This design was run with a modified .lib file in place of the original IHP SG13G2 PDK's. Gate delays, capacitances and power were changed (see the excerpt below), so these are not the results of the original IHP SG13G2. The PDK's .lef, .gds and wire RC files are unchanged.

$ cat config.mk
export PLATFORM = ihp-sg13g2
export DESIGN_NAME = qaccel_result_drain
export DESIGN_NICKNAME = d
export VERILOG_FILES = /design/src/rtl/qaccel_result_drain.sv
export SDC_FILE = /design/constraint.sdc
export NUM_CORES = 1
export LEC_CHECK = 0
export ABC_AREA = 1
export BUFFER_PORTS_ARGS = -buffer_cell sg13g2_buf_2
export CAP_MARGIN = 5
export CORE_UTILIZATION = 60
export CTS_BUF_LIST = sg13g2_buf_4
export CTS_CLUSTER_DIAMETER = 80
export DETAILED_ROUTE_END_ITERATION = 16
export HOLD_SLACK_MARGIN = 0.12
export LIB_FILES = /design/modified/sg13g2_stdcell_typ_1p20V_25C.lib
export PLACE_DENSITY = 0.86
export REMOVE_ABC_BUFFERS = 1
export SYNTH_ARGS = -nofsm -noshare
export SYNTH_HDL_FRONTEND = slang
export SYNTH_SLANG_ARGS = --single-unit
$ cat constraint.sdc
create_clock -name clk -period 4.6 [get_ports clk]
set_clock_uncertainty 0.1 [all_clocks]
set_input_delay 0.92 -clock clk [delete_from_list [all_inputs] [get_ports clk]]
set_output_delay 0.92 -clock clk [all_outputs]
set_load 0.01 [all_outputs]
$ cat src/rtl/qaccel_result_drain.sv
// qaccel_result_drain: captures 2*DATA_WIDTH-bit accelerator results into a
// FIFO and streams each one out as BEAT_WIDTH-bit beats, LSB beat first.
// Ports:
//   clk, rst        rising-edge clock, synchronous active-high reset
//   valid_in, q_in  result capture strobe and data
//   m_valid, m_ready, m_data, m_last  beat stream (valid/ready)
//   level           FIFO occupancy, not counting the result being serialized
//   overflow        sticky drop flag, cleared by clear_overflow
//   result_count    results fully delivered (wraps)
module qaccel_result_drain #(
  parameter int unsigned DATA_WIDTH = 64,
  parameter int unsigned BEAT_WIDTH = 32,
  parameter int unsigned FIFO_DEPTH = 8
) (
  input  logic                          clk,
  input  logic                          rst,
  input  logic                          valid_in,
  input  logic [2*DATA_WIDTH-1:0]       q_in,
  output logic                          m_valid,
  input  logic                          m_ready,
  output logic [BEAT_WIDTH-1:0]         m_data,
  output logic                          m_last,
  output logic [$clog2(FIFO_DEPTH):0]   level,
  output logic                          overflow,
  input  logic                          clear_overflow,
  output logic [31:0]                   result_count
);

  localparam int unsigned QW    = 2 * DATA_WIDTH;
  localparam int unsigned BEATS = QW / BEAT_WIDTH;
  localparam int unsigned PW    = $clog2(FIFO_DEPTH);
  localparam int unsigned LW    = PW + 1;
  localparam int unsigned IW    = (BEATS > 1) ? $clog2(BEATS) : 1;

  // Parameter sanity checks at elaboration
  if ((QW % BEAT_WIDTH) != 0) begin : g_bad_beat_width
    $error("qaccel_result_drain: result width must be a multiple of BEAT_WIDTH");
  end
  if ((FIFO_DEPTH < 2) || ((FIFO_DEPTH & (FIFO_DEPTH - 1)) != 0)) begin : g_bad_depth
    $error("qaccel_result_drain: FIFO_DEPTH must be a power of two >= 2");
  end

  typedef enum logic {IDLE, SEND} state_t;

  state_t            state_q;
  logic [QW-1:0]     mem_q [FIFO_DEPTH];
  logic [PW-1:0]     wr_ptr_q, rd_ptr_q;
  logic [LW-1:0]     level_q, level_d;
  logic [QW-1:0]     shift_q;
  logic [IW-1:0]     beat_idx_q;
  logic              m_valid_q, m_last_q;
  logic              overflow_q, overflow_d;
  logic [31:0]       count_q;

  logic full_c, push_c, hs_c, last_hs_c, pop_c;

  // Push/pop decisions use registered level only; no bypass when full
  always_comb begin
    full_c     = (level_q == LW'(FIFO_DEPTH));
    push_c     = valid_in & ~full_c;
    hs_c       = m_valid_q & m_ready;
    last_hs_c  = hs_c & m_last_q;
    pop_c      = (level_q != '0) && ((state_q == IDLE) || last_hs_c);
    level_d    = level_q + LW'(push_c) - LW'(pop_c);
    // Set wins over clear so a drop in the clearing cycle is not lost
    overflow_d = (valid_in & full_c) ? 1'b1 :
                 (clear_overflow ? 1'b0 : overflow_q);
  end

  // Result storage; contents need no reset since pointers gate all reads
  always_ff @(posedge clk) begin
    if (push_c) mem_q[wr_ptr_q] <= q_in;
  end

  // Pointers, flags, and serializer FSM
  always_ff @(posedge clk) begin
    if (rst) begin
      state_q    <= IDLE;
      wr_ptr_q   <= '0;
      rd_ptr_q   <= '0;
      level_q    <= '0;
      shift_q    <= '0;
      beat_idx_q <= '0;
      m_valid_q  <= 1'b0;
      m_last_q   <= 1'b0;
      overflow_q <= 1'b0;
      count_q    <= '0;
    end else begin
      level_q    <= level_d;
      overflow_q <= overflow_d;
      if (push_c) wr_ptr_q <= wr_ptr_q + PW'(1);
      if (pop_c)  rd_ptr_q <= rd_ptr_q + PW'(1);

      case (state_q)
        IDLE: begin
          if (pop_c) begin
            shift_q    <= mem_q[rd_ptr_q];
            beat_idx_q <= '0;
            m_valid_q  <= 1'b1;
            m_last_q   <= (BEATS == 1);
            state_q    <= SEND;
          end
        end
        SEND: begin
          if (hs_c) begin
            if (!m_last_q) begin
              shift_q    <= shift_q >> BEAT_WIDTH;
              beat_idx_q <= beat_idx_q + IW'(1);
              m_last_q   <= (beat_idx_q == IW'(BEATS - 2));
            end else begin
              count_q <= count_q + 32'd1;
              // Back-to-back reload keeps the beat stream bubble-free
              if (pop_c) begin
                shift_q    <= mem_q[rd_ptr_q];
                beat_idx_q <= '0;
                m_last_q   <= (BEATS == 1);
              end else begin
                m_valid_q <= 1'b0;
                m_last_q  <= 1'b0;
                state_q   <= IDLE;
              end
            end
          end
        end
        default: state_q <= IDLE;
      endcase
    end
  end

  assign m_valid      = m_valid_q;
  assign m_data       = shift_q[BEAT_WIDTH-1:0];
  assign m_last       = m_last_q;
  assign level        = level_q;
  assign overflow     = overflow_q;
  assign result_count = count_q;

endmodule

$ cat ihp-sg13g2_excerpts/config.mk
# Excerpt of ihp-sg13g2/config.mk
# The design's config.mk overrides what is set with ?=.
export DONT_USE_CELLS += \
sg13g2_lgcp_1 \
sg13g2_sighold \
sg13g2_slgcp_1 \
sg13g2_dfrbp_2
export CORE_MARGIN ?= 17.5
export PLACE_DENSITY ?= 0.65
export MIN_ROUTING_LAYER    ?= Metal2
export MAX_ROUTING_LAYER    ?= Metal5
$ cat ihp-sg13g2_excerpts/tech.lef
# Excerpt of ihp-sg13g2/lef/sg13g2_tech.lef
LAYER Metal2
  TYPE ROUTING ;
  DIRECTION VERTICAL ;
  PITCH 0.48 ;
  WIDTH 0.20 ;
END Metal2
LAYER Metal3
  TYPE ROUTING ;
  DIRECTION HORIZONTAL ;
  PITCH 0.42 ;
  WIDTH 0.20 ;
END Metal3
LAYER Metal4
  TYPE ROUTING ;
  DIRECTION VERTICAL ;
  PITCH 0.48 ;
  WIDTH 0.20 ;
END Metal4
LAYER Metal5
  TYPE ROUTING ;
  DIRECTION HORIZONTAL ;
  PITCH 0.42 ;
  WIDTH 0.20 ;
END Metal5
# Excerpt of ihp-sg13g2/lef/sg13g2_stdcell.lef
SITE CoreSite
  CLASS CORE ;
  SIZE 0.48 BY 3.78 ;
END CoreSite
$ cat ihp-sg13g2_excerpts/setRC.tcl
# Excerpt of ihp-sg13g2/setRC.tcl
# Resistance in kohm and capacitance in pF, per um of wire. Final timing uses extracted values instead.
set_layer_rc -layer Metal2 -resistance 2.53519E-03 -capacitance 1.69121E-04
set_layer_rc -layer Metal3 -resistance 1.54329E-03 -capacitance 1.82832E-04
set_layer_rc -layer Metal4 -resistance 6.31424E-04 -capacitance 1.66454E-04
set_layer_rc -layer Metal5 -resistance 6.84051E-04 -capacitance 8.57431E-05
set_wire_rc -signal -resistance 2.07259E-03 -capacitance 1.73072E-04
set_wire_rc -clock -resistance 2.48603E-03 -capacitance 1.44812E-04
$ cat ihp-sg13g2_excerpts/modified/cells.lib
/* Modified .lib (not the original IHP SG13G2 values) */
/* An excerpt, not the whole library; the values are the modified ones that the flow read. Cells:
   for some kinds of gate, the type with the most instances after synthesis of run 1. Some cells of
   the worst setup path after layout of run 1 are included. Delay tables are given for some arcs of
   that path, cut to the rows and columns near its slews and loads. Where several tables fit an
   arc's edges, the slowest sets its delay; tables that set no delay on this path are left out. The
   other tables are samples, cut to their first index points. Other cells, attributes and tables are
   omitted. */
/* /design/modified/sg13g2_stdcell_typ_1p20V_25C.lib (modified) */
library (sg13g2_stdcell_typ_1p20V_25C) {
  delay_model : table_lookup;
  capacitive_load_unit (1,pf);
  leakage_power_unit : "1pW";
  time_unit : "1ns";
  voltage_unit : "1V";
  nom_voltage : 1.2;
  power_lut_template (POWER_7x7ds1) {
    variable_1 : input_transition_time;
    variable_2 : total_output_net_capacitance;
  }
  lu_table_template (TIMING_DELAY_7x7ds1) {
    variable_1 : input_net_transition;
    variable_2 : total_output_net_capacitance;
  }
  power_lut_template (passive_POWER_7x1ds1) {
    variable_1 : input_transition_time;
  }
  cell (sg13g2_a21oi_1) {
    area : 9.072;
    cell_leakage_power : 105.319;
    pin (Y) {
      direction : "output";
      function : "!((A1*A2)+B1)";
      timing () {
        related_pin : "B1";
        timing_sense : negative_unate;
        timing_type : combinational;
        when : "(A1 * !A2)";
        cell_rise (TIMING_DELAY_7x7ds1) {
          index_1 ("0.0186, 0.0966, 0.174");
          index_2 ("0.001, 0.0234, 0.039");
          values ( \
            "0.0778832, 0.313072, 0.47249", \
            "0.125795, 0.375089, 0.534943", \
            "0.154991, 0.434232, 0.595753" \
          );
        }
      }
    }
    pin (A1) {
      direction : "input";
      capacitance : 0.00262211;
    }
    pin (A2) {
      direction : "input";
      capacitance : 0.00265306;
    }
    pin (B1) {
      direction : "input";
      capacitance : 0.00250411;
    }
  }
  cell (sg13g2_a221oi_1) {
    area : 14.5152;
    pin (Y) {
      direction : "output";
      function : "!((A1*A2)+(B1*B2)+C1)";
      timing () {
        related_pin : "B1";
        timing_sense : negative_unate;
        timing_type : combinational;
        when : "(A1 * !A2 * B2 * !C1)";
        cell_rise (TIMING_DELAY_7x7ds1) {
          index_1 ("0.0966, 0.174, 0.3294, 0.6408");
          index_2 ("0.001, 0.0234, 0.039");
          values ( \
            "0.214905, 0.573672, 0.81682", \
            "0.249191, 0.619374, 0.863132", \
            "0.299091, 0.708013, 0.956771", \
            "0.365137, 0.86159, 1.13254" \
          );
        }
      }
    }
    pin (A1) {
      direction : "input";
      capacitance : 0.0025809;
    }
    pin (A2) {
      direction : "input";
      capacitance : 0.00261215;
    }
    pin (B1) {
      direction : "input";
      capacitance : 0.00254434;
    }
    pin (B2) {
      direction : "input";
      capacitance : 0.00262791;
    }
    pin (C1) {
      direction : "input";
      capacitance : 0.00248463;
    }
  }
  cell (sg13g2_and2_1) {
    area : 9.072;
    cell_leakage_power : 127.977;
    pin (X) {
      direction : "output";
      function : "(A*B)";
      timing () {
        related_pin : "A";
        timing_sense : positive_unate;
        timing_type : combinational;
        cell_rise (TIMING_DELAY_7x7ds1) {
          index_1 ("0.0186, 0.0966");
          index_2 ("0.001, 0.0234");
          values ( \
            "0.0649715, 0.13238", \
            "0.0965175, 0.16488" \
          );
        }
      }
    }
    pin (A) {
      direction : "input";
      capacitance : 0.0020849;
    }
    pin (B) {
      direction : "input";
      capacitance : 0.00207962;
    }
  }
  cell (sg13g2_buf_1) {
    area : 7.2576;
    cell_leakage_power : 123.555;
    pin (X) {
      direction : "output";
      function : "A";
      timing () {
        related_pin : "A";
        timing_sense : positive_unate;
        timing_type : combinational;
        cell_rise (TIMING_DELAY_7x7ds1) {
          index_1 ("0.0966, 0.174, 0.3294, 0.6408");
          index_2 ("0.001, 0.0234, 0.039, 0.0648");
          values ( \
            "0.134418, 0.241749, 0.312457, 0.428798", \
            "0.168137, 0.276662, 0.347236, 0.463772", \
            "0.215311, 0.32838, 0.398821, 0.514831", \
            "0.278731, 0.403393, 0.47323, 0.589092" \
          );
        }
      }
    }
    pin (A) {
      direction : "input";
      capacitance : 0.00208232;
    }
  }
  cell (sg13g2_dfrbpq_1) {
    area : 48.9888;
    cell_leakage_power : 403.308;
    pin (Q) {
      direction : "output";
      function : "IQ";
      timing () {
        related_pin : "CLK";
        timing_sense : non_unate;
        timing_type : rising_edge;
        cell_rise (TIMING_DELAY_7x7ds1) {
          index_1 ("0.0186, 0.0966, 0.174");
          index_2 ("0.039, 0.0648");
          values ( \
            "0.28871, 0.367049", \
            "0.330416, 0.408364", \
            "0.358251, 0.436187" \
          );
        }
      }
    }
    pin (CLK) {
      direction : "input";
      capacitance : 0.00279738;
      internal_power () {
        rise_power (passive_POWER_7x1ds1) {
          index_1 ("0.0186, 0.0966");
          values ( \
            "0.0117096, 0.0113001" \
          );
        }
      }
    }
    pin (D) {
      direction : "input";
      capacitance : 0.00143382;
    }
    pin (RESET_B) {
      direction : "input";
      capacitance : 0.00513753;
    }
    ff (IQ,IQN) {
      clear : "RESET_B'";
      clocked_on : "CLK";
      next_state : "D";
    }
  }
  cell (sg13g2_inv_1) {
    area : 5.4432;
    cell_leakage_power : 52.2927;
    pin (Y) {
      direction : "output";
      function : "!(A)";
      timing () {
        related_pin : "A";
        timing_sense : negative_unate;
        timing_type : combinational;
        cell_rise (TIMING_DELAY_7x7ds1) {
          index_1 ("0.0186, 0.0966");
          index_2 ("0.001, 0.0234, 0.039");
          values ( \
            "0.0324922, 0.134137, 0.202456", \
            "0.0629368, 0.201259, 0.2723" \
          );
        }
      }
    }
    pin (A) {
      direction : "input";
      capacitance : 0.00206456;
    }
  }
  cell (sg13g2_mux2_1) {
    area : 18.144;
    cell_leakage_power : 268.51;
    pin (X) {
      direction : "output";
      function : "(!S*A0)+(S*A1)";
      timing () {
        related_pin : "A0";
        timing_sense : positive_unate;
        timing_type : combinational;
        cell_rise (TIMING_DELAY_7x7ds1) {
          index_1 ("0.0186, 0.0966, 0.174");
          index_2 ("0.001, 0.0234, 0.039");
          values ( \
            "0.0979808, 0.185564, 0.240616", \
            "0.142025, 0.230021, 0.285192", \
            "0.171996, 0.2611, 0.316449" \
          );
        }
      }
    }
    pin (A0) {
      direction : "input";
      capacitance : 0.00280836;
    }
    pin (A1) {
      direction : "input";
      capacitance : 0.00291346;
    }
    pin (S) {
      direction : "input";
      capacitance : 0.00510081;
    }
  }
  cell (sg13g2_nand2_1) {
    area : 7.2576;
    cell_leakage_power : 51.9972;
    pin (Y) {
      direction : "output";
      function : "!(A*B)";
      timing () {
        related_pin : "A";
        timing_sense : negative_unate;
        timing_type : combinational;
        cell_rise (TIMING_DELAY_7x7ds1) {
          index_1 ("0.0186, 0.0966");
          index_2 ("0.001, 0.0234, 0.039");
          values ( \
            "0.0361216, 0.138108, 0.206853", \
            "0.0694919, 0.205926, 0.277123" \
          );
        }
      }
      internal_power () {
        related_pin : "B";
        rise_power (POWER_7x7ds1) {
          index_1 ("0.0186, 0.0966");
          index_2 ("0.001, 0.0234");
          values ( \
            "0.00220587, 0.00237271", \
            "0.00203336, 0.00221878" \
          );
        }
      }
    }
    pin (A) {
      direction : "input";
      capacitance : 0.00288593;
    }
    pin (B) {
      direction : "input";
      capacitance : 0.00297812;
    }
  }
  cell (sg13g2_nor2_1) {
    area : 7.2576;
    cell_leakage_power : 68.8265;
    pin (Y) {
      direction : "output";
      function : "!(A+B)";
      timing () {
        related_pin : "A";
        timing_sense : negative_unate;
        timing_type : combinational;
        cell_rise (TIMING_DELAY_7x7ds1) {
          index_1 ("0.0186, 0.0966, 0.174");
          index_2 ("0.001, 0.0234, 0.039");
          values ( \
            "0.0750867, 0.309521, 0.470226", \
            "0.117443, 0.365232, 0.526477", \
            "0.140458, 0.413841, 0.577143" \
          );
        }
      }
    }
    pin (A) {
      direction : "input";
      capacitance : 0.00310149;
    }
    pin (B) {
      direction : "input";
      capacitance : 0.00297744;
    }
  }
  cell (sg13g2_o21ai_1) {
    area : 9.072;
    cell_leakage_power : 108.91;
    pin (Y) {
      direction : "output";
      function : "!((A1+A2)*B1)";
      timing () {
        related_pin : "A1";
        timing_sense : negative_unate;
        timing_type : combinational;
        cell_fall (TIMING_DELAY_7x7ds1) {
          index_1 ("0.0966, 0.174");
          index_2 ("0.001, 0.0234");
          values ( \
            "0.113479, 0.27366", \
            "0.139323, 0.319762" \
          );
        }
      }
      timing () {
        related_pin : "A2";
        timing_sense : negative_unate;
        timing_type : combinational;
        cell_fall (TIMING_DELAY_7x7ds1) {
          index_1 ("0.3294, 0.6408");
          index_2 ("0.001, 0.0234, 0.039");
          values ( \
            "0.139968, 0.378524, 0.496784", \
            "0.164153, 0.487368, 0.632546" \
          );
        }
      }
      internal_power () {
        related_pin : "B1";
        rise_power (POWER_7x7ds1) {
          index_1 ("0.0186, 0.0966, 0.174");
          index_2 ("0.001, 0.0234, 0.039");
          values ( \
            "0.00184697, 0.00240706, 0.00239875", \
            "0.00167971, 0.00214965, 0.00219215", \
            "0.00184142, 0.00199189, 0.0021406" \
          );
        }
      }
    }
    pin (A1) {
      direction : "input";
      capacitance : 0.0023938;
    }
    pin (A2) {
      direction : "input";
      capacitance : 0.00237183;
    }
    pin (B1) {
      direction : "input";
      capacitance : 0.00227884;
    }
  }
  cell (sg13g2_tiehi) {
    area : 7.2576;
    cell_leakage_power : 69.0987;
    pin (L_HI) {
      direction : "output";
      function : "1";
    }
  }
  cell (sg13g2_xnor2_1) {
    area : 14.5152;
    cell_leakage_power : 233.72;
    pin (Y) {
      direction : "output";
      function : "!(A^B)";
      timing () {
        related_pin : "A";
        timing_sense : non_unate;
        timing_type : combinational;
        cell_rise (TIMING_DELAY_7x7ds1) {
          index_1 ("0.0186, 0.0966, 0.174");
          index_2 ("0.001, 0.0234, 0.039");
          values ( \
            "0.0761545, 0.260981, 0.386886", \
            "0.114713, 0.306016, 0.432431", \
            "0.138666, 0.344914, 0.47242" \
          );
        }
      }
    }
    pin (A) {
      direction : "input";
      capacitance : 0.0047223;
    }
    pin (B) {
      direction : "input";
      capacitance : 0.00427418;
    }
  }
}
Results with the modified .lib:
== Use of the excerpt's cells after synthesis of run 1 ==
{| class="wikitable"
|+ Instances and area
! library cell !! number !! area (um2)
|-
| nand2_1 || 1610 || 11684.7
|-
| o21ai_1 || 1409 || 12782.4
|-
| dfrbpq_1 || 1203 || 58933.5
|-
| inv_1 || 383 || 2084.7
|-
| a21oi_1 || 375 || 3402.0
|-
| buf_1 || 265 || 1923.3
|-
| nor2_1 || 94 || 682.2
|-
| mux2_1 || 43 || 780.2
|-
| and2_1 || 42 || 381.0
|-
| a221oi_1 || 28 || 406.4
|-
| xnor2_1 || 3 || 43.5
|-
| tiehi || 1 || 7.3
|-
| other types (19) || 954 || 9573.4
|-
| all cells || 6410 || 102684.8
|}

== Cell delays on the worst setup path of the routed design of run 1 ==
Extracted parasitics: loads include the wires, and delays are computed at the effective capacitance, not at the whole load.

* Kind: register to register
* Clock arrival at the launching flip-flop: 1.1449 ns

{| class="wikitable"
|+ Arcs
! library cell !! timing arc !! edges !! input wire delay (ns) !! input transition (ns) !! fanout !! load (pF) !! arc delay (ns)
|-
| dfrbpq_1 || CLK->Q || rise->rise || 0.0000 || 0.0860 || 8 || 0.0644 || 0.4000
|-
| buf_1 || A->X || rise->rise || 0.0001 || 0.2886 || 7 || 0.0583 || 0.4713
|-
| buf_1 || A->X || rise->rise || 0.0020 || 0.3923 || 5 || 0.0273 || 0.3609
|-
| buf_1 || A->X || rise->rise || 0.0005 || 0.1936 || 8 || 0.0491 || 0.3978
|-
| buf_1 || A->X || rise->rise || 0.0005 || 0.3323 || 8 || 0.0358 || 0.3846
|-
| buf_1 || A->X || rise->rise || 0.0004 || 0.2469 || 6 || 0.0232 || 0.2998
|-
| o21ai_1 || A1->Y || rise->fall || 0.0001 || 0.1659 || 1 || 0.0034 || 0.1556
|-
| a21oi_1 || B1->Y || fall->rise || 0.0000 || 0.0958 || 1 || 0.0048 || 0.1679
|-
| a21oi_1 || B1->Y || rise->fall || 0.0000 || 0.1346 || 1 || 0.0100 || 0.1495
|-
| a221oi_1 || B1->Y || fall->rise || 0.0002 || 0.1891 || 1 || 0.0092 || 0.3909
|-
| o21ai_1 || A2->Y || rise->fall || 0.0002 || 0.3326 || 1 || 0.0082 || 0.2172
|-
| a21oi_1 || A1->Y || fall->rise || 0.0001 || 0.1712 || 1 || 0.0027 || 0.1716
|}

* Data arrival time: 4.7163 ns
* Data required time: 5.4581 ns
* Path slack: 0.7419 ns

Results with the modified .lib:
==> results of run 1 <==
[how the worst min path moves through the flow]
stage	endpoint	startpoint	cells past startpoint	slack (ps)
3_5_place_dp	mem_q[1][119]$_DFFE_PP_	mem_q[1][119]$_DFFE_PP_	2	250
4_1_cts	mem_q[5][64]$_DFFE_PP_	q_in[64]	3	120
6_report	mem_q[7][47]$_DFFE_PP_	q_in[47]	3	240
5_1_grt	mem_q[3][56]$_DFFE_PP_	q_in[56]	3	120
3_3_place_gp	flop	rd_ptr_q[2]$_SDFFE_PP0P_	1	240
2_1_floorplan	flop	rd_ptr_q[2]$_SDFFE_PP0P_	1	220
[cell usage after synthesis (3+ instances only)]
cell and instances:
xnor2_1 3, a221oi_1 28, a21oi_1 375, buf_8 30, mux2_1 43, and3_2 12, buf_4 33, and2_1 42
nand2_1 1610, buf_2 247, nor3_1 28, nand3_1 475, buf_1 265, nand2b_1 28, nor2_1 94, inv_1 383
dfrbpq_1 1203, nor2b_1 22, and3_1 32, nand4_1 3, nor2_2 3, o21ai_1 1409, a22oi_1 32
[sequential cells by signal, indices dropped and copies added (netlist names), named ones only]
register	flops
state_q	1
result_count	32
rd_ptr_q	3
m_valid	1
beat_idx_q	2
mem_q	1024
shift_q	128
wr_ptr_q	3
level	4
overflow	1
m_last	1
[per-layer routing]
layer	track usage (%)	routed length (um)
Metal4	0.577	13400
Metal3	21.4	94700
Metal5	0	408
Metal2	32.8	107000
[final cells by class]
| type | instances | area (um^2) |
|---|---|---|
| Clock inverter | 4 | 58.1 |
| Multi-Input combinational cell | 4245 | 36200 |
| Fill cell | 7769 | 51400 |
| Sequential cell | 1203 | 58900 |
| Inverter | 385 | 2100 |
| Timing Repair Buffer | 1100 | 9720 |
| Tie cell | 1203 | 8730 |
| Clock buffer | 212 | 3080 |
[cell families (layout without fill, tap and decap cells)]
group,after synthesis,in the layout
xor gates and xnor gates,5,5
DFF,1203,1203
other,1,1203
AOI/OAI and AO/OA,1844,1844
buffers and inverters,961,1701
and+or+nand+nor,2353,2353
muxes,43,43
[power by group through the flow]
| stage | Combinational (mW) | Clock (mW) | Sequential, mW |
|---|---|---|---|
| 6_report | 5.91 | 3.63 | 20.2 |
| 5_1_grt | 6.62 | 3.97 | 20.3 |
| 4_1_cts | 5.76 | 3.60 | 20.2 |
| 3_5_place_dp | 5.68 | 0 | 20.6 |
| 3_3_place_gp | 5.41 | 0 | 20.5 |
| 2_1_floorplan | 4.99 | 0 | 20.4 |
[worst reg2reg max path: cells and delay by family (launching register included)]
family / cells / stage delay [ps]
buffers and inverters: 5 / 1920
AOI/OAI and AO/OA: 6 / 1260
DFF: 1 / 400
[per-stage QoR]
step	cells	cell area, um^2	hold slack [ps]
final	8352	119000	242
after CTS	8306	118000	121
after detailed placement	8023	114000	249
after global placement	8022	114000	236
after global routing	8352	119000	123
after floorplan	7036	106000	223
==> impl_results.md, run 1 <==
- Outcome: finished, violations left
- Failing checks: max-fanout violations
- Slew margin rel.: 78.6%
- Seq pwr share: 67.9%
- CP Cell Sequence: buf_1 -> buf_1 -> buf_1 -> buf_1 -> buf_1 -> o21ai_1 -> a21oi_1 -> a21oi_1 -> a221oi_1 -> o21ai_1 -> a21oi_1
- Final ANT Viol Nets: 0
- Core area: 0.170 mm^2
- Count of final max-slew check failures: 0
- DR pass1 iterations: 5
- Vias in the first global route: 48100
- Final net count: 8473
- Worst-path maximum fanout: 8
- Avg Synthesized Cell Area: 16.0 um^2
- Final TNS setup: 0 ps
- Hold Violations, Final: 0
- Cell mode on critical path: buf_1
- Crit. End Element: flop
- Synth warn: 1
- CTS tree: done
- R2r worst-path depth: 11
- Die area: 0.201 mm^2
- Via density: 5.95
- Logic pwr share: 19.9%
- Layout Utilization: 69.8%
- Tapcells: 0
- Pre-CTS WS: 685 ps
- Final WS setup: 742 ps
- Fraction of layout cells with a size suffix above 1: 6.08%
- I/O pin count: 204
- Most frequent cells in the layout: nand2_1, o21ai_1, dfrbpq_1, tiehi, buf_1
- Sequential area share after synthesis: 57.4%
- Cell taking the most area after synthesis: dfrbpq_1
- Worst r2r dst: shift_q[33]$_SDFFE_PP0P_
- Cell internal pwr: 22.6 mW
- Post-DP HPWL: 164000 um
- Endpoints failing setup: 0
- Initial antenna violation count: 1
- Cell variety after synth: 31
- Total track usage: 13.4%
- Seq cells post-synth: 1203
- Routed wire length: 215000 um
- Htree depth: 5
- Root buffer cell: buf_4
- Compound-Gate Fraction of Synth Area: 16.5%
- Critical path's top delay family: buffers and inverters
- Largest net degree at the start of global routing: 17
- Dominant synthesized flop cell: dfrbpq_1
- Mux share of post-synthesis cell area: 0.760%
- CTS Sinks: 1203
- Switch Pwr: 7.10 mW
- Longest Clk Path Bufs: 4
- Initial Utilization: 60.3%
- Post-cts resize count: 0
- Number of CTS-inserted buffers: 202
- RSZ-0062 raised after global routing: no
- Largest cells by area after synthesis: dfrbpq_1, o21ai_1, nand2_1, nand3_1, a21oi_1
- Worst skew pair latency: 1180 ps
- Syn Inst Count: 6410
- HP Class: input pin to flop
- Total power draw: 29.7 mW
- Post-CTS Setup Inserts: 0
- Cell Rows: 109
- Gr ovfl total: 0
- Die Span X: 449 um
- PD cells: 250 mW/mm^2
- Hold buffers post-CTS: 67
- Max IR drop VDD: 5640 uV
- Routability Congestion: 0.477
- Die extent in y: 449 um
- Clk pwr share: 12.2%
- # port buffers: 203
- Via count: 49700
- Max cap viols: 0
- Slowest CP cell: buf_1
- Highest clock rate: 0.259 GHz
- WS Path Type: flop to flop
- Simple-Gate Fraction of Synth Area: 18.0%
- Switching Fraction: 23.9%
- Syn-to-layout area delta: 15.8%
- Worst-margin pin slew: 536 ps
- CP Data Required Time: 5460 ps
- Largest family of logic cells by synthesized area: simple AND/OR/NAND/NOR gates
- DRC: 0
- Max-fanout violation count: 1
- Wire length of the first global-routing pass: 331000 um
- Final Critical Period: 3860 ps
- Initial DRC count: 3592
- CP max stage delay: 470 ps
- Buf/Inv on CP: 5
- Routed WL per cell: 25.8 um
- Post-synthesis xor/xnor area fraction: 0.0707%
- Most common cell after layout, fill and taps aside: nand2_1
- Antenna Cells: 0
- Top cell type's share of synthesized area: 57.4%
- Crit path to: shift_q[33]$_SDFFE_PP0P_
- Worst Path Arrival: 4720 ps
- Crit start category: flop
- Reg-to-reg slack, setup: 740 ps
- Static leakage: 4130 nW
- Levels on crit path: 11
- Final period util: 83.9%
- Synthesized area: 0.103 mm^2
- CTS clock-pin slew for the worst setup and hold paths: 90 ps
Note: power is estimated with default switching activity, not from simulation.
==> inputs of run 2 (changes only) <==
Settings changed: ABC_AREA 1 to 0, CORE_UTILIZATION 60 to 56, PLACE_DENSITY 0.86 to 0.84.
Clock period 4.6 ns to 3.28 ns, I/O delays scaled along.
Results with the modified .lib:
==> impl_results.md, run 2 <==
- CTS tree: done
- Post-DP HPWL: 131000 um (-20%)
- Seq cells post-synth: 1203 (unchanged)
- Gr ovfl total: 0 (unchanged)
- WS Path Type: flop to flop
- Reg-to-reg slack, setup: 280 ps (-460 ps)
- Crit. End Element: flop
- Crit start category: flop
- DR pass1 iterations: 5 (unchanged)
- Levels on crit path: 11 (unchanged)
- Slew margin rel.: 75.6% (-3.0 points)
- PD cells: 327 mW/mm^2 (+31%)
- Wire length of the first global-routing pass: 263000 um (-21%)
- Area of the multi-input gates: 0.0362 mm^2 (unchanged)
- Hold path startpoint: shift_q[117]$_SDFFE_PP0P_
- R2r worst-path depth: 11 (unchanged)
- Hold Violations, Final: 0 (unchanged)
- Top reg by flops: mem_q
- Static leakage: 5460 nW (+32%)
- Root buffer cell: buf_4
- Top cell type's share of synthesized area: 57.5% (+0.11 points)
- Final period util: 91.4% (+7.6 points)
- # port buffers: 203 (unchanged)
- Routability Congestion: 0.463 (-3.1%)
- Failing checks: max-fanout violations
- Max reg flops: 1024 (unchanged)
- Worst-path maximum fanout: 8 (unchanged)
- FF+latch area: 0.0589 mm^2 (unchanged)
- Worst Path Arrival: 3890 ps (-830 ps)
- Reg2reg start: state_q$_SDFF_PP0_
- Vias in the first global route: 35100 (-27%)
- CTS clock-pin slew for the worst setup and hold paths: 90 ps (about the same)
- Routed WL per cell: 31.5 um (+22%)
- RSZ-0062 raised after global routing: no
- Wl on Metal2: 94200 um (-12%)
- Via density: 5.82 (-2.2%)
- Final Critical Period: 3000 ps (-859 ps)
- DRC: 0 (unchanged)
- Worst r2r dst: result_count[12]$_SDFFE_PP0P_
- Longest Clk Path Bufs: 4 (unchanged)
- Max cap viols: 0 (unchanged)
- Largest net degree at the start of global routing: 17 (unchanged)
- I/O pin count: 204 (unchanged)
- Synth top cells by count: dfrbpq_1, mux2_1, mux4_1
- Initial Utilization: 56.7% (-3.6 points)
- Highest clock rate: 0.333 GHz (+29%)
- Filler cells: 7932 (+2.1%)
- Final WS setup: 281 ps (-461 ps)
- Buf/Inv on CP: 6 (+1)
- Cell mode on critical path: buf_2
- Worst-margin pin slew: 611 ps (+75.4 ps)
- Worst skew pair latency: 1160 ps (-20 ps)
- Syn Inst Count: 3728 (-42%)
- Cell variety after synth: 36 (+16%)
- Die Span X: 463 um (+3.1%)
- Slowest CP cell: nor4_2
- Count of final max-slew check failures: 0 (unchanged)
- CTS Sinks: 1203 (unchanged)
- Cell taking the most area after synthesis: dfrbpq_1
- Pre-CTS WS: -224 ps (-909 ps)
- Final instance area: 0.116 mm^2 (-2.1%)
- Initial antenna violation count: 1 (unchanged)
- Outcome: finished, violations left
- CP max stage delay: 340 ps (-130 ps)
- Tapcells: 0 (unchanged)
- Critical path's top delay family: buffers and inverters
- Synthesized area: 0.102 mm^2 (-0.19%)
- Hold path depth: 2 (-1)
- Final net count: 5613 (-34%)
- DR WL Metal3: 76400 um (-19%)
- Final TNS setup: 0 ps (unchanged)
- Largest cells by area after synthesis: dfrbpq_1, mux2_1, mux4_1, buf_16, buf_1
- Hold EP: shift_q[117]$_SDFFE_PP0P_
- Via count: 32000 (-36%)
- Initial DRC count: 1419 (-60%)
- CP Cell Sequence: buf_2 -> nand4_1 -> buf_2 -> nor4_2 -> buf_2 -> buf_8 -> buf_1 -> buf_1 -> nand3_1 -> xor2_1 -> nor2_1
- Core area: 0.181 mm^2 (+6.2%)
- Cell Rows: 112 (+2.8%)
- Final ANT Viol Nets: 0 (unchanged)
- HP Class: flop to flop
- Endpoints failing setup: 0 (unchanged)
- CP Data Required Time: 4170 ps (-1290 ps)
- Routed wire length: 173000 um (-20%)
- Syn-to-layout area delta: 13.5%
- Die extent in y: 463 um (+3.1%)
- Synth warn: 1 (unchanged)
- Max-fanout violation count: 1 (unchanged)
- Most frequent cells in the layout: dfrbpq_1, tiehi, mux2_1
- Count leader, synth: dfrbpq_1
- Metal4 WL post-DR: 2120 um (-84%)
- Total track usage: 10.3% (-3.2 points)
- Avg Synthesized Cell Area: 27.5 um^2 (+72%)
- Placed inst area: 0.111 mm^2 (-2.5%)
- Fraction of layout cells with a size suffix above 1: 11.5% (+5.5 points)
- Antenna Cells: 0 (unchanged)
- Max IR drop VDD: 5810 uV (+3.0%)
- Number of CTS-inserted buffers: 202 (unchanged)
- Dominant synthesized flop cell: dfrbpq_1
- Htree depth: 5 (unchanged)
- Die area: 0.214 mm^2 (+6.4%)
- Sequential area share after synthesis: 57.5% (+0.11 points)
[run 2: cells by family (layout without fill, tap and decap cells)]
kind of cell | after synthesis | in the layout | share of synthesized area, %
multiplexers | 1378 | 1378 | 29.4
other | 1 | 1203 | 0.00708
AND/OR/NAND/NOR | 484 | 484 | 3.99
AO/OA/AOI/OAI | 158 | 158 | 1.49
flip-flops | 1203 | 1203 | 57.5
XOR/XNOR | 36 | 36 | 0.510
buffers and inverters | 468 | 1030 | 7.13
[run 2: worst max-delay path by stage]
stage / startpoint / to
after floorplan: valid_in / mem_q[0][0]$_DFFE_PP_
after global placement: valid_in / mem_q[0][114]$_DFFE_PP_
after detailed placement: m_ready / result_count[12]$_SDFFE_PP0P_
after CTS: state_q$_SDFF_PP0_ / result_count[12]$_SDFFE_PP0P_
after global routing: level[0]$_SDFF_PP0_ / mem_q[2][102]$_DFFE_PP_
final: state_q$_SDFF_PP0_ / result_count[12]$_SDFFE_PP0P_
[run 2: worst register-to-register path, delay by kind of cell (launching register included)]
family                 cells  stage delay (ps)
flip-flops                 1              300
XOR/XNOR                   1              190
buffers and inverters      6             1390
AND/OR/NAND/NOR            4              890
[run 2: stage by stage]
stage	util (%)	hold slack (ps)	total power [mW]	instances
6_report	64.3	269	38.0	5492
5_1_grt	64.3	160	39.4	5492
4_1_cts	64.3	263	38.1	5490
3_5_place_dp	61.4	249	33.4	5140
3_3_place_gp	61.4	238	33.2	5137
2_1_floorplan	-	224	33.3	4473
[run 2: repair_timing]
action	in CTS	in global routing
setup buffers	1	2
gates resized for setup	0	3
hold endpoints to repair	1036	0
pin swaps	1	0
hold buffers	133	0
endpoints found under the setup margin	1	8
[run 2: cell type report]
cell class | instances | area share [%]
Clock buffer | 210 | 2.62
Clock inverter | 6 | 0.0593
Inverter | 11 | 0.0530
Multi-Input combinational cell | 2056 | 31.2
Sequential cell | 1203 | 50.7
Tie cell | 1203 | 7.50
Timing Repair Buffer | 803 | 7.95
[run 2: layer usage]
metal	GRT usage, %	up-vias	share of wire, %
Metal4	0.112	0	1.2
Metal2	25.1	14700	55
Metal1	-	16900	-
Metal3	16.5	304	44
Metal5	0	-	0
[run 2: power by group]
part	switching, mW	internal [mW]
Clock	3.25	1.78
Sequential	1.10	24.6
Combinational	3.04	4.27
==> inputs of run 3 (changes only) <==
Settings changed: ABC_AREA 0 to 1, CORE_UTILIZATION 56 to 60, PLACE_DENSITY 0.84 to 0.86.
Clock period 3.28 ns to 3.1 ns, I/O delays scaled along.
Results with the modified .lib:
==> impl_results.md, run 3 (same netlist as run 1, synthesis figures left out) <==
- Outcome: finished, violations left
- Failing checks: max-fanout violations
- Core area: 0.170 mm^2 (-5.8%)
- HP Class: flop to flop
- Max cap viols: 0 (unchanged)
- Most frequent cells in the layout: nand2_1, o21ai_1, tiehi
- Routed wire length: 221000 um (+28%)
- Initial DRC count: 3690 (+160%)
- Routed WL per cell: 26.1 um (-17%)
- Post-DP HPWL: 168000 um (+28%)
- CTS tree: done
- Largest net degree at the start of global routing: 17 (unchanged)
- Worst Path Arrival: 3760 ps (-130 ps)
- Fraction of layout cells with a size suffix above 1: 8.02% (-3.5 points)
- Filler cells: 7690 (-3.1%)
- Max-fanout violation count: 1 (unchanged)
- Die area: 0.201 mm^2 (-6.0%)
- Final Critical Period: 2920 ps (-76.7 ps)
- Htree depth: 5 (unchanged)
- Most common cell after layout, fill and taps aside: nand2_1
- Die extent in y: 449 um (-3.0%)
- DR pass1 iterations: 5 (unchanged)
- Initial Utilization: 60.3% (+3.6 points)
- Crit. End Element: flop
- Syn-to-layout area delta: 18.2%
- Placed inst area: 0.116 mm^2 (+4.5%)
- Vias in the first global route: 49100 (+40%)
- Initial antenna violation count: 1 (unchanged)
- I/O pin count: 204 (unchanged)
- Max IR drop VDD: 13400 uV (+130%)
- Highest clock rate: 0.342 GHz (+2.6%)
- Antenna Cells: 0 (unchanged)
- Final instance area: 0.121 mm^2 (+4.3%)
- Gr ovfl total: 0 (unchanged)
- Hold path startpoint: mem_q[6][109]$_DFFE_PP_
- Static leakage: 3990 nW (-27%)
- CP Data Required Time: 3940 ps (-230 ps)
- Longest Clk Path Bufs: 4 (unchanged)
- Root buffer cell: buf_4
- CTS clock-pin slew for the worst setup and hold paths: 90 ps (about the same)
- Reg2reg start: level[1]$_SDFF_PP0_
- FF+latch area: 0.0589 mm^2 (about the same)
- Crit start category: flop
- Die Span X: 449 um (-3.0%)
- Max reg flops: 1024 (unchanged)
- DRC: 0 (unchanged)
- Worst-path maximum fanout: 8 (unchanged)
- WS Path Type: flop to flop
- Top reg by flops: mem_q
- Via count: 50400 (+58%)
- Final period util: 94.3% (+2.8 points)
- Slew margin rel.: 77.5% (+1.9 points)
- Via density: 5.95 (+2.2%)
- Worst skew pair latency: 1130 ps (-30 ps)
- RSZ-0062 raised after global routing: no
- Count of final max-slew check failures: 0 (unchanged)
- PD cells: 364 mW/mm^2 (+11%)
- Routability Congestion: 0.483 (+4.4%)
- Area of the multi-input gates: 0.0363 mm^2 (about the same)
- Final net count: 8592 (+53%)
- Worst Hold Slack: 273 ps (+3.71 ps)
- Endpoints failing setup: 0 (unchanged)
- Number of CTS-inserted buffers: 202 (unchanged)
- Critical Path Start: level[1]$_SDFF_PP0_
- Hold Violations, Final: 0 (unchanged)
- # port buffers: 203 (unchanged)
- Wire length of the first global-routing pass: 340000 um (+29%)
- Total track usage: 13.8% (+3.6 points)
- Final ANT Viol Nets: 0 (unchanged)
- Cell Rows: 109 (-2.7%)
- Tapcells: 0 (unchanged)
- CTS Sinks: 1203 (unchanged)
- Worst-margin pin slew: 564 ps (-47.5 ps)
## run 3: cell count changes in the layout (fill, tap and decap cells not counted), sizes merged, moves of 131 or more
cell	change
mux4	-256
nand3	+459
nand2	+1530
o21ai	+1373
a21oi	+294
nor2	-131
inv	+373
mux2	-1079
buf	+415
## run 3: worst paths after layout
check                           slack (ps)  cells past startpoint                      end
worst max-delay path                   180                     10    mem_q[3][6]$_DFFE_PP_
worst min-delay path                   270                      2  mem_q[6][109]$_DFFE_PP_
worst max register to register         180                     10    mem_q[3][6]$_DFFE_PP_
worst min register to register         270                      2  mem_q[6][109]$_DFFE_PP_
## run 3: cell type report
cell class | instances | area share [%]
clock buffers | 210 | 2.51
flip-flops and latches | 1203 | 48.6
inverters | 385 | 1.74
clock inverters | 5 | 0.0538
tie cells | 1203 | 7.19
repair buffers | 1219 | 10.1
multi-input cells | 4245 | 29.9
## run 3: critical path, cell delays in order, from the launching register on
cell      delay, ps
dfrbpq_1        300
inv_1           150
nand4_1         170
nand2_2         210
nor2b_1         190
buf_2           250
nand3_1         310
buf_2           390
buf_8           230
buf_1           230
o21ai_1         190
## run 3: where the power goes
group / switching (mW) / internal (mW)
logic: 5.50 / 3.51
clock network: 3.49 / 1.89
registers: 1.62 / 28.2
## run 3: what timing repair did
item | 4_1_cts | 5_1_grt
gates resized for setup | 1 | 27
hold endpoints to repair | 1048 | 0
setup buffers | 0 | 1
pin swaps | 0 | 3
endpoints found under the setup margin | 3 | 393
hold buffers | 134 | 0
## run 3: stage by stage
step	power, mW	util [%]	setup slack [ps]	setup TNS, ps	instances
after floorplan	37.3	-	-13380	-6174310	7036
after global placement	38.5	68.1	-107	-257	8116
after detailed placement	39.1	68.1	-73.7	-589	8120
after CTS	44.0	71.2	40.2	0	8469
after global routing	46.0	71.3	5.85	0	8470
final	44.2	71.3	177	0	8470
## run 3: per-layer routing
layer / GRT usage (%) / wire length [um]
Metal5: 0 / 171
Metal3: 21.7 / 96300
Metal2: 34.3 / 110000
Metal4: 0.484 / 15200
